`src/rtl/next_pc_sequencer_pkg.sv`:
```
// Shared fetch-unit types: sequencer states, default reset vector/init length and the
// branch-recovery request record.
package FetchUnitTypes;

  localparam int PC_WIDTH_DEF = 32;
  localparam int HIST_WIDTH_DEF = 10;
  localparam logic [31:0] RESET_VECTOR_DEF = 32'h0000_1000;
  localparam int INIT_CYCLES_DEF = 512;

  typedef enum logic [1:0] {
    INIT   = 2'd0,
    RUN    = 2'd1,
    BUBBLE = 2'd2
  } NextPcSeqState;

  typedef struct packed {
    logic                      valid;
    logic [PC_WIDTH_DEF-1:0]   target;
    logic [HIST_WIDTH_DEF-1:0] history;
  } BranchRecoveryReq;

endpackage

```
`src/rtl/next_pc_recovery_select.sv`:
```
// Combinational picker over the branch-result lanes: the lowest-index lane carrying a
// valid mispredict is the oldest branch and wins.
module next_pc_recovery_select #(
  parameter int ISSUE_WIDTH = 2,
  parameter int PC_WIDTH    = 32,
  parameter int HIST_WIDTH  = 10
) (
  input  logic [ISSUE_WIDTH-1:0]            brValid,
  input  logic [ISSUE_WIDTH-1:0]            brMispred,
  input  logic [ISSUE_WIDTH*PC_WIDTH-1:0]   brTarget,
  input  logic [ISSUE_WIDTH*HIST_WIDTH-1:0] brHistory,
  output logic                              recValid,
  output logic [PC_WIDTH-1:0]               recTarget,
  output logic [HIST_WIDTH-1:0]             recHistory
);

  // Scan from the youngest lane down so the lowest index is the last to overwrite.
  always_comb begin
    recValid   = 1'b0;
    recTarget  = '0;
    recHistory = '0;
    for (int i = ISSUE_WIDTH - 1; i >= 0; i--) begin
      if (brValid[i] && brMispred[i]) begin
        recValid   = 1'b1;
        recTarget  = brTarget[i*PC_WIDTH +: PC_WIDTH];
        recHistory = brHistory[i*HIST_WIDTH +: HIST_WIDTH];
      end
    end
  end

endmodule

```
`src/rtl/next_pc_sequencer.sv`:
```
// Next-PC source selection with table-init hold-off and post-redirect bubbles.
// The interrupt source and its pending register exist only with NEXT_PC_SEQ_INTERRUPT_EN.
//   state  | meaning
//   INIT   | predictor/BTB tables initializing, fetch idle
//   RUN    | normal fetch, PC follows the predictor
//   BUBBLE | fetch invalid for a fixed window after a redirect
module next_pc_sequencer
  import FetchUnitTypes::*;
#(
  parameter int                   PC_WIDTH         = PC_WIDTH_DEF,
  parameter int                   ISSUE_WIDTH      = 2,
  parameter int                   HIST_WIDTH       = HIST_WIDTH_DEF,
  parameter logic [PC_WIDTH-1:0]  RESET_VECTOR     = PC_WIDTH'(RESET_VECTOR_DEF),
  parameter int                   INIT_CYCLES      = INIT_CYCLES_DEF,
  parameter int                   REDIRECT_BUBBLES = 2
) (
  input  logic                              clk,
  input  logic                              rst,
  input  logic                              stall,
  input  logic [PC_WIDTH-1:0]               predNextPC,
  input  logic [ISSUE_WIDTH-1:0]            brValid,
  input  logic [ISSUE_WIDTH-1:0]            brMispred,
  input  logic [ISSUE_WIDTH*PC_WIDTH-1:0]   brTarget,
  input  logic [ISSUE_WIDTH*HIST_WIDTH-1:0] brHistory,
  input  logic                              interruptAddrWE,
  input  logic [PC_WIDTH-1:0]               interruptAddrIn,
  input  logic [PC_WIDTH-1:0]               pcOut,
  output logic                              pcWE,
  output logic [PC_WIDTH-1:0]               pcIn,
  output logic                              fetchValid,
  output logic                              initBusy,
  output logic                              recoverBrHistory,
  output logic [HIST_WIDTH-1:0]             recoveredBrHistory
);

  // One counter serves both the init wait and the bubble window.
  localparam int CNT_MAX = (INIT_CYCLES > 8) ? INIT_CYCLES : 8;
  localparam int CNT_W   = $clog2(CNT_MAX);
  localparam logic [CNT_W-1:0] INIT_LOAD = CNT_W'(INIT_CYCLES - 1);
  localparam logic [CNT_W-1:0] BUB_LOAD  = CNT_W'(REDIRECT_BUBBLES);
  localparam NextPcSeqState REDIRECT_STATE = (REDIRECT_BUBBLES == 0) ? RUN : BUBBLE;

  NextPcSeqState             state, stateNext;
  logic [CNT_W-1:0]          cnt, cntNext;
  logic                      recValid;
  logic [PC_WIDTH-1:0]       recTarget;
  logic [HIST_WIDTH-1:0]     recHistory;
  logic                      intReq;
  logic [PC_WIDTH-1:0]       intAddr;
  logic                      redirect;

  next_pc_recovery_select #(
    .ISSUE_WIDTH(ISSUE_WIDTH),
    .PC_WIDTH   (PC_WIDTH),
    .HIST_WIDTH (HIST_WIDTH)
  ) uRecSel (
    .brValid   (brValid),
    .brMispred (brMispred),
    .brTarget  (brTarget),
    .brHistory (brHistory),
    .recValid  (recValid),
    .recTarget (recTarget),
    .recHistory(recHistory)
  );

`ifdef NEXT_PC_SEQ_INTERRUPT_EN
  logic                pending;
  logic [PC_WIDTH-1:0] pendingAddr;
  logic                unusedSigs;

  // A same-cycle strobe carries the newest address, so it beats the latched one.
  assign intReq  = (state != INIT) && (pending || interruptAddrWE);
  assign intAddr = interruptAddrWE ? interruptAddrIn : pendingAddr;

  always_ff @(posedge clk or negedge rst) begin
    if (!rst) begin
      pending     <= 1'b0;
      pendingAddr <= '0;
    end else if (state != INIT) begin
      if (recValid && interruptAddrWE) begin
        pending     <= 1'b1;
        pendingAddr <= interruptAddrIn;
      end else if (!recValid && intReq) begin
        pending <= 1'b0;
      end
    end
  end

  assign unusedSigs = ^pcOut;
`else
  logic unusedSigs;

  assign intReq     = 1'b0;
  assign intAddr    = '0;
  assign unusedSigs = ^{interruptAddrWE, interruptAddrIn, pcOut};
`endif

  always_ff @(posedge clk or negedge rst) begin
    if (!rst) begin
      state <= INIT;
      cnt   <= INIT_LOAD;
    end else begin
      state <= stateNext;
      cnt   <= cntNext;
    end
  end

  always_comb begin
    stateNext          = state;
    cntNext            = cnt;
    pcWE               = 1'b0;
    pcIn               = '0;
    recoverBrHistory   = 1'b0;
    recoveredBrHistory = '0;
    redirect           = 1'b0;
    case (state)
      INIT: begin
        if (cnt == '0) begin
          pcWE      = 1'b1;
          pcIn      = RESET_VECTOR;
          stateNext = REDIRECT_STATE;
          cntNext   = BUB_LOAD;
        end else begin
          cntNext = cnt - 1'b1;
        end
      end
      default: begin
        if (recValid) begin
          pcWE               = 1'b1;
          pcIn               = recTarget;
          recoverBrHistory   = 1'b1;
          recoveredBrHistory = recHistory;
          redirect           = 1'b1;
        end else if (intReq) begin
          pcWE     = 1'b1;
          pcIn     = intAddr;
          redirect = 1'b1;
        end else if (!stall) begin
          if (state == RUN) begin
            pcWE = 1'b1;
            pcIn = predNextPC;
          end else if (cnt <= CNT_W'(1)) begin
            stateNext = RUN;
            cntNext   = '0;
          end else begin
            cntNext = cnt - 1'b1;
          end
        end
        if (redirect) begin
          stateNext = REDIRECT_STATE;
          cntNext   = BUB_LOAD;
        end
      end
    endcase
  end

  assign fetchValid = (state == RUN);
  assign initBusy   = (state == INIT);

endmodule

```
`config.mk`:
```
export PLATFORM = ihp-sg13g2
export DESIGN_NAME = next_pc_sequencer
export DESIGN_NICKNAME = d
export VERILOG_FILES = /design/src/rtl/next_pc_sequencer_pkg.sv /design/src/rtl/next_pc_recovery_select.sv /design/src/rtl/next_pc_sequencer.sv
export SDC_FILE = /design/constraint.sdc
export NUM_CORES = 1
export LEC_CHECK = 0
export BUFFER_PORTS_ARGS = -buffer_cell sg13g2_buf_2
export CAP_MARGIN = 10
export CORE_MARGIN = 35
export CORE_UTILIZATION = 33
export DETAILED_ROUTE_END_ITERATION = 8
export HOLD_SLACK_MARGIN = 0.1
export PLACE_DENSITY = 0.8
export SYNTH_ARGS = -nofsm -noshare
export SYNTH_HDL_FRONTEND = slang
export SYNTH_SLANG_ARGS = --single-unit
```
`constraint.sdc`:
```
create_clock -name clk -period 1.6 [get_ports clk]
set_clock_uncertainty 0.15 [all_clocks]
set_input_delay 0.32 -clock clk [delete_from_list [all_inputs] [get_ports clk]]
set_output_delay 0.32 -clock clk [all_outputs]
set_load 0.02 [all_outputs]
```
==> results.md, run 1 <==
- Status: complete, no violations
- FP Rows: 22
- Most frequent cells in the layout: 155 x buf_2, 40 x nand2_1, 38 x a22oi_1, 30 x buf_8, 28 x a21oi_1
- Max-fanout violation count: 0
- CTS root buf: buf_4
- Post-Layout Cell Count: 416
- Tapcell count: 0
- Hold slack: 159 ps
- Largest net degree at the start of global routing: 9
- # fillers: 411
- Ys Warns: 1
- Inserted Clock Buffers: 3
- Worst skew pair latency: 170 ps
- WP data arrival: 1130 ps
- Total gr overflow: 0
- VDD IR max: 0.00581 V
- Starting Density: 34.5%
- Sequential area share after synthesis: 21.7%
- Max-slew headroom: 91.0%
- WP data required: 1130 ps
- Minimum clock period: 1600 ps
- Average size of a mapped cell: 11.0 sq um
- Critical path startpoint category: input pin
- # diodes: 0
- Dpl ws: 1.08 ps
- Placed insts: 409
- Iter 0 DRT Violations: 201
- Max-cap violations: 0
- Residual DRC count: 0
- WL/cell: 34.4 microns
- Post-route ant nets: 0
- Most common cell after layout, fill and taps aside: buf_2
- Hold Crit Class: reg -> reg
- Final Wtd Congestion: 0.633
- Initial DRT Pass Iterations: 4
- Core area: 7190 sq um
- Largest buffer count on any clock path: 2
- Mapped Cells: 226
- RSZ-0062 raised after global routing: true
- Worst setup EP type: output pin
- P_leak: 190 nW
- Vias/cell: 5.67
- Hold Fails Final Rpt: 0
- Area Growth Syn to Fin: 93.9%
- Post-DP HPWL: 12000 microns
- Worst setup path category: in -> out
- CTS Hold Buffers Added: 0
- Chip width: 157 microns
- Unique masters post-synth: 25
- Max Freq: 0.627 GHz
- Setup ws final: 4.15 ps
- DR vias: 2357
- FF+latch count, synth: 11
- Crit-path max FO: 8
- Period utilisation layout: 99.7%
- Vias in the first global route: 2191
- Die ar.: 24600 sq um
- Clock transition at path regs: 40 ps
- H-tree depth: 1
- Top-Level Pins: 234
- I/O Buffers: 168
- GR Util All Layers: 6.69%
- Chip height: 157 microns
- First-pass GRT wire length: 17400 microns
- Initial antenna violation count: 0
- Fin. max-slew vios: 0
- Tightest Pin Transition: 227 ps
- Total Wirelength: 14300 microns
- Final Cell Area: 4810 sq um
- Setup_tns: 0 ps
- TritonCTS clock tree: built
- Sink Count: 11
- Power density over the cells: 350 nW/um^2
- Post-DP Area: 4270 sq um
- Syn nets: 414
- Share of cells above drive strength 1: 55.8%
- Final Setup Violations: 0
- Synthesized area: 2480 sq um
- Fin nets: 605
## metrics by stage
step	util [%]	total power [mW]
floorplan	-	0.964
global placement	59.4	1.38
detailed placement	59.4	1.40
CTS	60.3	1.54
global route	66.9	1.78
finish	66.9	1.68
## final timing paths
kind | start | endpoint | slack, ps | cells after the start
max reg2reg | cnt[5] | cnt[6] | 440 | 5
min reg2reg | cnt[3] | cnt[3] | 160 | 2
min in group asynchronous | rst | state[0] | 190 | 1
max | brValid[1] | pcIn[29] | 4 | 8
min | cnt[3] | cnt[3] | 160 | 2
max in group asynchronous | rst | cnt[6] | 820 | 2
## kinds of logic (layout without fill, tap and decap cells)
group | after synthesis | count (layout) | share of synthesized area [%]
and+or+nand+nor | 86 | 86 | 28.1
AOI/OAI and AO/OA | 99 | 99 | 39.5
buffers and inverters | 30 | 220 | 10.7
DFF | 11 | 11 | 21.7
## layout make-up
type	instances	area, sq um	area share, %
Clock inverter	1	5.44	0.113
Clock buffer	3	43.5	0.906
Inverter	8	43.5	0.906
Timing Repair Buffer	208	2320	48.2
Multi-Input combinational cell	185	1850	38.6
Sequential cell	11	543	11.3
## registers in the layout (all words and copies together) (netlist names)
register / flops
state: 2
cnt: 9
## critical path, cell delays in order
cell	delay (ps)
buf_2	60
a22oi_1	120
and3_1	170
buf_8	100
buf_8	90
nand2_1	80
a21oi_2	90
buf_8	100
## cells in the mapped netlist
master | number | area share [%]
nand2_1 | 55 | 16
a21oi_1 | 49 | 18
a22oi_1 | 38 | 17
buf_1 | 15 | 4.4
dfrbpq_1 | 11 | 22
o21ai_1 | 9 | 3.3
inv_1 | 8 | 1.8
nor2_1 | 8 | 2.3
and2_1 | 4 | 1.5
nor2b_1 | 4 | 1.5
and3_1 | 3 | 1.5
buf_2 | 3 | 1.1
buf_8 | 3 | 2.9
nor3_1 | 3 | 1.1
a21o_1 | 2 | 1.0
nand2b_1 | 2 | 0.73
a221oi_1 | 1 | 0.59
and4_1 | 1 | 0.59
buf_4 | 1 | 0.59
nand3_1 | 1 | 0.37
nand3b_1 | 1 | 0.51
nand4_1 | 1 | 0.44
nor3_2 | 1 | 0.66
nor4_1 | 1 | 0.44
or2_1 | 1 | 0.37
## what timing repair did
| item | CTS | global route |
|---|---|---|
| endpoints found under the hold margin | 0 | 0 |
| endpoints found under the setup margin | 30 | 41 |
| resized for setup | 1 | 65 |
| pin swaps | 2 | 5 |
| cloned | 0 | 0 |
| setup buffers | 1 | 2 |
## layer usage
metal   up-vias  global-route usage, %  wire [microns]
Metal2     1098                   17.0            7970
Metal3       64                   10.4            5970
Metal4        0                      0             353
Metal1     1195                      -               -
Metal5        -                      0               0
## where the power goes
part | internal [mW] | switching, mW
registers | 0.438 | 0.0434
logic | 0.501 | 0.569
clock network | 0.0708 | 0.0606
(Power assumes the default switching activity.)
==> run 2: changes to the inputs <==
Settings changed: MAX_ROUTING_LAYER set to Metal4.
==> results.md, run 2 (synthesis results as in run 1) <==
- Share of cells above drive strength 1: 61.5%
- Dpl ws: 1.08 ps
- Sink Count: 11
- Tightest Pin Transition: 225 ps
- DR vias: 2436
- CP dominant cell by count: buf_8
- Status: complete, no violations
- Crit-path max FO: 8
- DR WL Metal3: 6350 microns
- Final Wtd Congestion: 0.799
- Die ar.: 24600 sq um
- Tapcell count: 0
- WL Metal4: 411 microns
- FP Rows: 22
- First-pass GRT wire length: 17500 microns
- RSZ-0062 raised after global routing: true
- Largest buffer count on any clock path: 2
- Setup ws final: 7.52 ps
- Hold Fails Final Rpt: 0
- Period utilisation layout: 99.5%
- Most frequent cells in the layout: 141 x buf_2, 43 x buf_8, 38 x a22oi_1, 30 x nand2_2, 29 x a21oi_2
- Residual DRC count: 0
- Max stage delay on crit path: 160 ps
- WP data arrival: 1120 ps
- Critical-path cell list: buf_16 > nand2_1 > and3_1 > buf_8 > buf_1 > a22oi_1 > a21oi_2 > buf_8
- WL/cell: 36.3 microns
- Clock transition at path regs: 40 ps
- Placed insts: 409
- # diodes: 0
- Area Growth Syn to Fin: 110%
- Critical path startpoint category: input pin
- Total Wirelength: 15100 microns
- Largest register FFs: 9
- Final Cell Area: 5210 sq um
- Fin nets: 605
- Starting Density: 34.5%
- Total gr overflow: 0
- Largest registers: cnt: 9 flops, state: 2 flops
- Worst skew pair latency: 170 ps
- Biggest register: cnt
- Core area: 7190 sq um
- Combinational share of power: 66.1%
- Inserted Clock Buffers: 3
- Initial DRT Pass Iterations: 4
- Post-Layout Cell Count: 416
- Clock power frac: 7.3%
- I/O Buffers: 168
- Sequential share of power: 26.6%
- Fin. max-slew vios: 0
- Most common cell after layout, fill and taps aside: buf_2
- VDD IR max: 0.00496 V
- Post-DP Area: 4270 sq um
- Worst setup EP type: output pin
- Max Freq: 0.628 GHz
- Vias/cell: 5.86
- Power density over the cells: 347 nW/um^2
- Final Setup Violations: 0
- Setup_tns: 0 ps
- WL Metal2: 8350 microns
- Hold Crit Class: reg -> reg
- Max-slew headroom: 91.0%
- Initial antenna violation count: 0
- Chip height: 157 microns
- H-tree depth: 1
- TritonCTS clock tree: built
- Design Power: 1.81 mW
- Worst setup path category: in -> out
- Switching Share: 39.5%
- Post-DP HPWL: 12000 microns
- WP data required: 1130 ps
- Max-fanout violation count: 0
- Cell internal pwr: 1.09 mW
- Minimum clock period: 1590 ps
- Chip width: 157 microns
- # fillers: 355
- Iter 0 DRT Violations: 229
- Largest net degree at the start of global routing: 9
- FF+latch area: 543 sq um
- Multi-input gate area: 1950 sq um
- GR Util All Layers: 9.27%
- Max-cap violations: 0
- Worst path slowest cell: and3_1
- Post-route ant nets: 0
- CTS Hold Buffers Added: 0
- NetSw: 0.714 mW
- Vias in the first global route: 2203
- CTS root buf: buf_4
- P_leak: 184 nW
- Top-Level Pins: 234
==> run 2: stage by stage <==
step	hold slack (ps)	utilization (%)
floorplan	122	-
global placement	140	59.4
detailed placement	148	59.4
CTS	161	60.3
global route	180	72.5
finish	158	72.5
==> run 2: worst paths after layout <==
check | slack [ps] | cells past startpoint | from | end
worst min register to register | 160 | 2 | cnt[3] | cnt[3]
worst max register to register | 440 | 5 | cnt[5] | cnt[6]
worst min-delay path | 160 | 2 | cnt[3] | cnt[3]
min in group asynchronous | 190 | 1 | rst | state[0]
max in group asynchronous | 820 | 2 | rst | cnt[6]
worst max-delay path | 8 | 8 | brMispred[0] | pcIn[21]
==> run 2: per-layer routing <==
layer | up-vias | track usage [%] | share of wire [%]
Metal1 | 1198 | - | -
Metal2 | 1154 | 17.0 | 55
Metal3 | 84 | 10.5 | 42
Metal4 | 0 | 0 | 2.7
Metal5 | - | - | 0
==> run 2: final cells by class <==
cell class                      count  area share [%]
Clock inverter                      1           0.105
Clock buffer                        3           0.836
Multi-Input combinational cell    185            37.5
Timing Repair Buffer              208            50.3
Sequential cell                    11            10.4
Inverter                            8           0.836
==> run 2: power by group through the flow <==
stage,clock network (mW),logic (mW),registers [mW]
after floorplan,0,0.495,0.468
after global placement,0,0.907,0.476
after detailed placement,0,0.923,0.477
after CTS,0.134,0.930,0.474
after global routing,0.146,1.27,0.488
final,0.131,1.20,0.482
==> run 2: repair_timing <==
| action | in CTS | in global routing |
|---|---|---|
| endpoints found under the hold margin | 0 | 0 |
| setup buffers | 1 | 2 |
| pin swaps | 2 | 29 |
| gates resized for setup | 1 | 109 |
| setup endpoints to repair | 30 | 41 |
==> run 2: worst max-delay path: cells and delay by family <==
kind / cells / cell delay [ps]
buffers and inverters: 4 / 370
AO/OA/AOI/OAI: 2 / 220
AND/OR/NAND/NOR: 2 / 210
==> run 3: changes to the inputs <==
Settings changed: CORE_MARGIN 35 to 20.
==> results.md, run 3 (synthesis results as in run 1) <==
- Chip height: 127 microns
- Crit-path max FO: 7
- First-pass GRT wire length: 14800 microns
- WL/cell: 27.6 microns
- Metal2 usage: 22.0%
- Most common cell after layout, fill and taps aside: buf_2
- Post-route ant nets: 0
- Cell internal pwr: 0.980 mW
- Vias in the first global route: 2131
- WP data required: 1130 ps
- Post-DP HPWL: 9510 microns
- Inserted Clock Buffers: 3
- P_leak: 200 nW
- Metal3 usage: 12.5%
- Initial DRT Pass Iterations: 4
- DR WL Metal3: 4710 microns
- Tapcell count: 0
- VDD IR max: 0.00855 V
- H-tree depth: 1
- Largest buffer count on any clock path: 2
- Switching Share: 39.5%
- Clock transition at path regs: 40 ps
- Critical path startpoint category: register
- Tightest Pin Transition: 239 ps
- Design Power: 1.62 mW
- Final Wtd Congestion: 0.728
- Hold Crit Class: reg -> reg
- Chip width: 127 microns
- Final Cell Area: 4720 sq um
- Largest register FFs: 9
- Initial antenna violation count: 0
- Starting Density: 34.5%
- Routing usage on Metal4: 0%
- Max-fanout violation count: 0
- Area Growth Syn to Fin: 90.3%
- RSZ-0062 raised after global routing: true
- Total gr overflow: 0
- FP Rows: 22
- # fillers: 380
- Multi-input gate area: 1810 sq um
- GR Util All Layers: 11.6%
- Fin. max-slew vios: 0
- Hold slack: 162 ps
- Core area: 7190 sq um
- # diodes: 0
- FF+latch area: 541 sq um
- CTS root buf: buf_4
- Fin nets: 606
- Iter 0 DRT Violations: 135
- WL Metal2: 6430 microns
- Combinational share of power: 62.4%
- Power density over the cells: 343 nW/um^2
- Residual DRC count: 0
- Sink Count: 11
- Post-DP Area: 4280 sq um
- Die ar.: 16100 sq um
- Worst skew pair latency: 170 ps
- Worst setup EP type: output pin
- Minimum clock period: 1620 ps
- Period utilisation layout: 101%
- WP data arrival: 1150 ps
- Sequential share of power: 29.6%
- Biggest register: cnt
- Status: finished with violations
- CTS Hold Buffers Added: 0
- Max-slew headroom: 90.5%
- Grt peak-use layer: Metal2
- I/O Buffers: 168
- Share of cells above drive strength 1: 52.8%
- Worst setup path category: reg -> out
- Vias/cell: 5.63
- Total Wirelength: 11500 microns
- Top-Level Pins: 234
- Largest net degree at the start of global routing: 9
- DR vias: 2348
- Setup ws final: -16.1 ps
- Most frequent cells in the layout: 157 x buf_2, 44 x nand2_1, 38 x a22oi_1, 34 x a21oi_1, 26 x buf_8
- WL Metal4: 360 microns
- NetSw: 0.640 mW
- Clock power frac: 8.0%
- TritonCTS clock tree: built
- Largest registers: cnt: 9 flops, state: 2 flops
- Max Freq: 0.619 GHz
- Failing checks: setup timing
- Final Setup Violations: 2
- Hold Fails Final Rpt: 0
- Max-cap violations: 0
==> run 3: cell types whose count changed in the layout (fill, tap and decap cells not counted), sizes merged <==
| cell | previous run | this run |
|---|---|---|
| buf | 211 | 212 |
==> run 3: final cells by class <==
type,instances,share of cell area (%)
clock inverters,1,0.115
inverters,8,0.923
repair buffers,209,48.3
flip-flops and latches,11,11.5
clock buffers,3,0.923
multi-input cells,185,38.3
==> run 3: through the flow <==
stage	instances	utilization [%]	TNS, ps	setup WS, ps
finish	417	65.7	-26.1	-16.1
CTS	413	60.4	0	5.85
global placement	409	59.6	0	7.04
detailed placement	409	59.6	-15.8	-15.8
global route	417	65.7	-750	-73.3
floorplan	226	-	0	106
==> run 3: power groups by stage <==
stage | Clock [mW] | Combinational [mW] | Sequential (mW)
after detailed placement | 0 | 0.888 | 0.478
after global placement | 0 | 0.873 | 0.476
after CTS | 0.133 | 0.897 | 0.477
after global routing | 0.146 | 1.08 | 0.486
final | 0.130 | 1.01 | 0.479
after floorplan | 0 | 0.495 | 0.468
==> run 3: final timing paths <==
| check | from | end | slack (ps) | depth (start not counted) |
|---|---|---|---|---|
| setup / recovery | state[0] | pcIn[11] | -20 | 7 |
| hold / removal | cnt[8] | cnt[8] | 160 | 1 |
| setup reg to reg | state[1] | cnt[3] | 370 | 7 |
| hold reg to reg | cnt[8] | cnt[8] | 160 | 1 |
| max in group asynchronous | rst | cnt[8] | 830 | 2 |
| min in group asynchronous | rst | state[0] | 190 | 1 |
==> run 3: repair_timing <==
| item | in CTS | in global routing |
|---|---|---|
| hold endpoints to repair | 0 | 0 |
| gates resized for setup | 4 | 43 |
| endpoints found under the setup margin | 29 | 34 |
| pin swaps | 2 | 4 |
| setup buffers | 0 | 4 |
==> run 3: layer usage <==
| metal | share of wire (%) | vias up |
|---|---|---|
| Metal1 | - | 1196 |
| Metal2 | 56 | 1082 |
| Metal3 | 41 | 70 |
| Metal4 | 3.1 | 0 |
| Metal5 | 0 | - |
==> run 3: critical path, stage by stage (launching register included) <==
cell and delay (ps):
dfrbpq_2 220, nor2b_2 140, and3_1 150, buf_8 100, buf_2 80, nand2_1 80
a21oi_2 100, buf_8 100
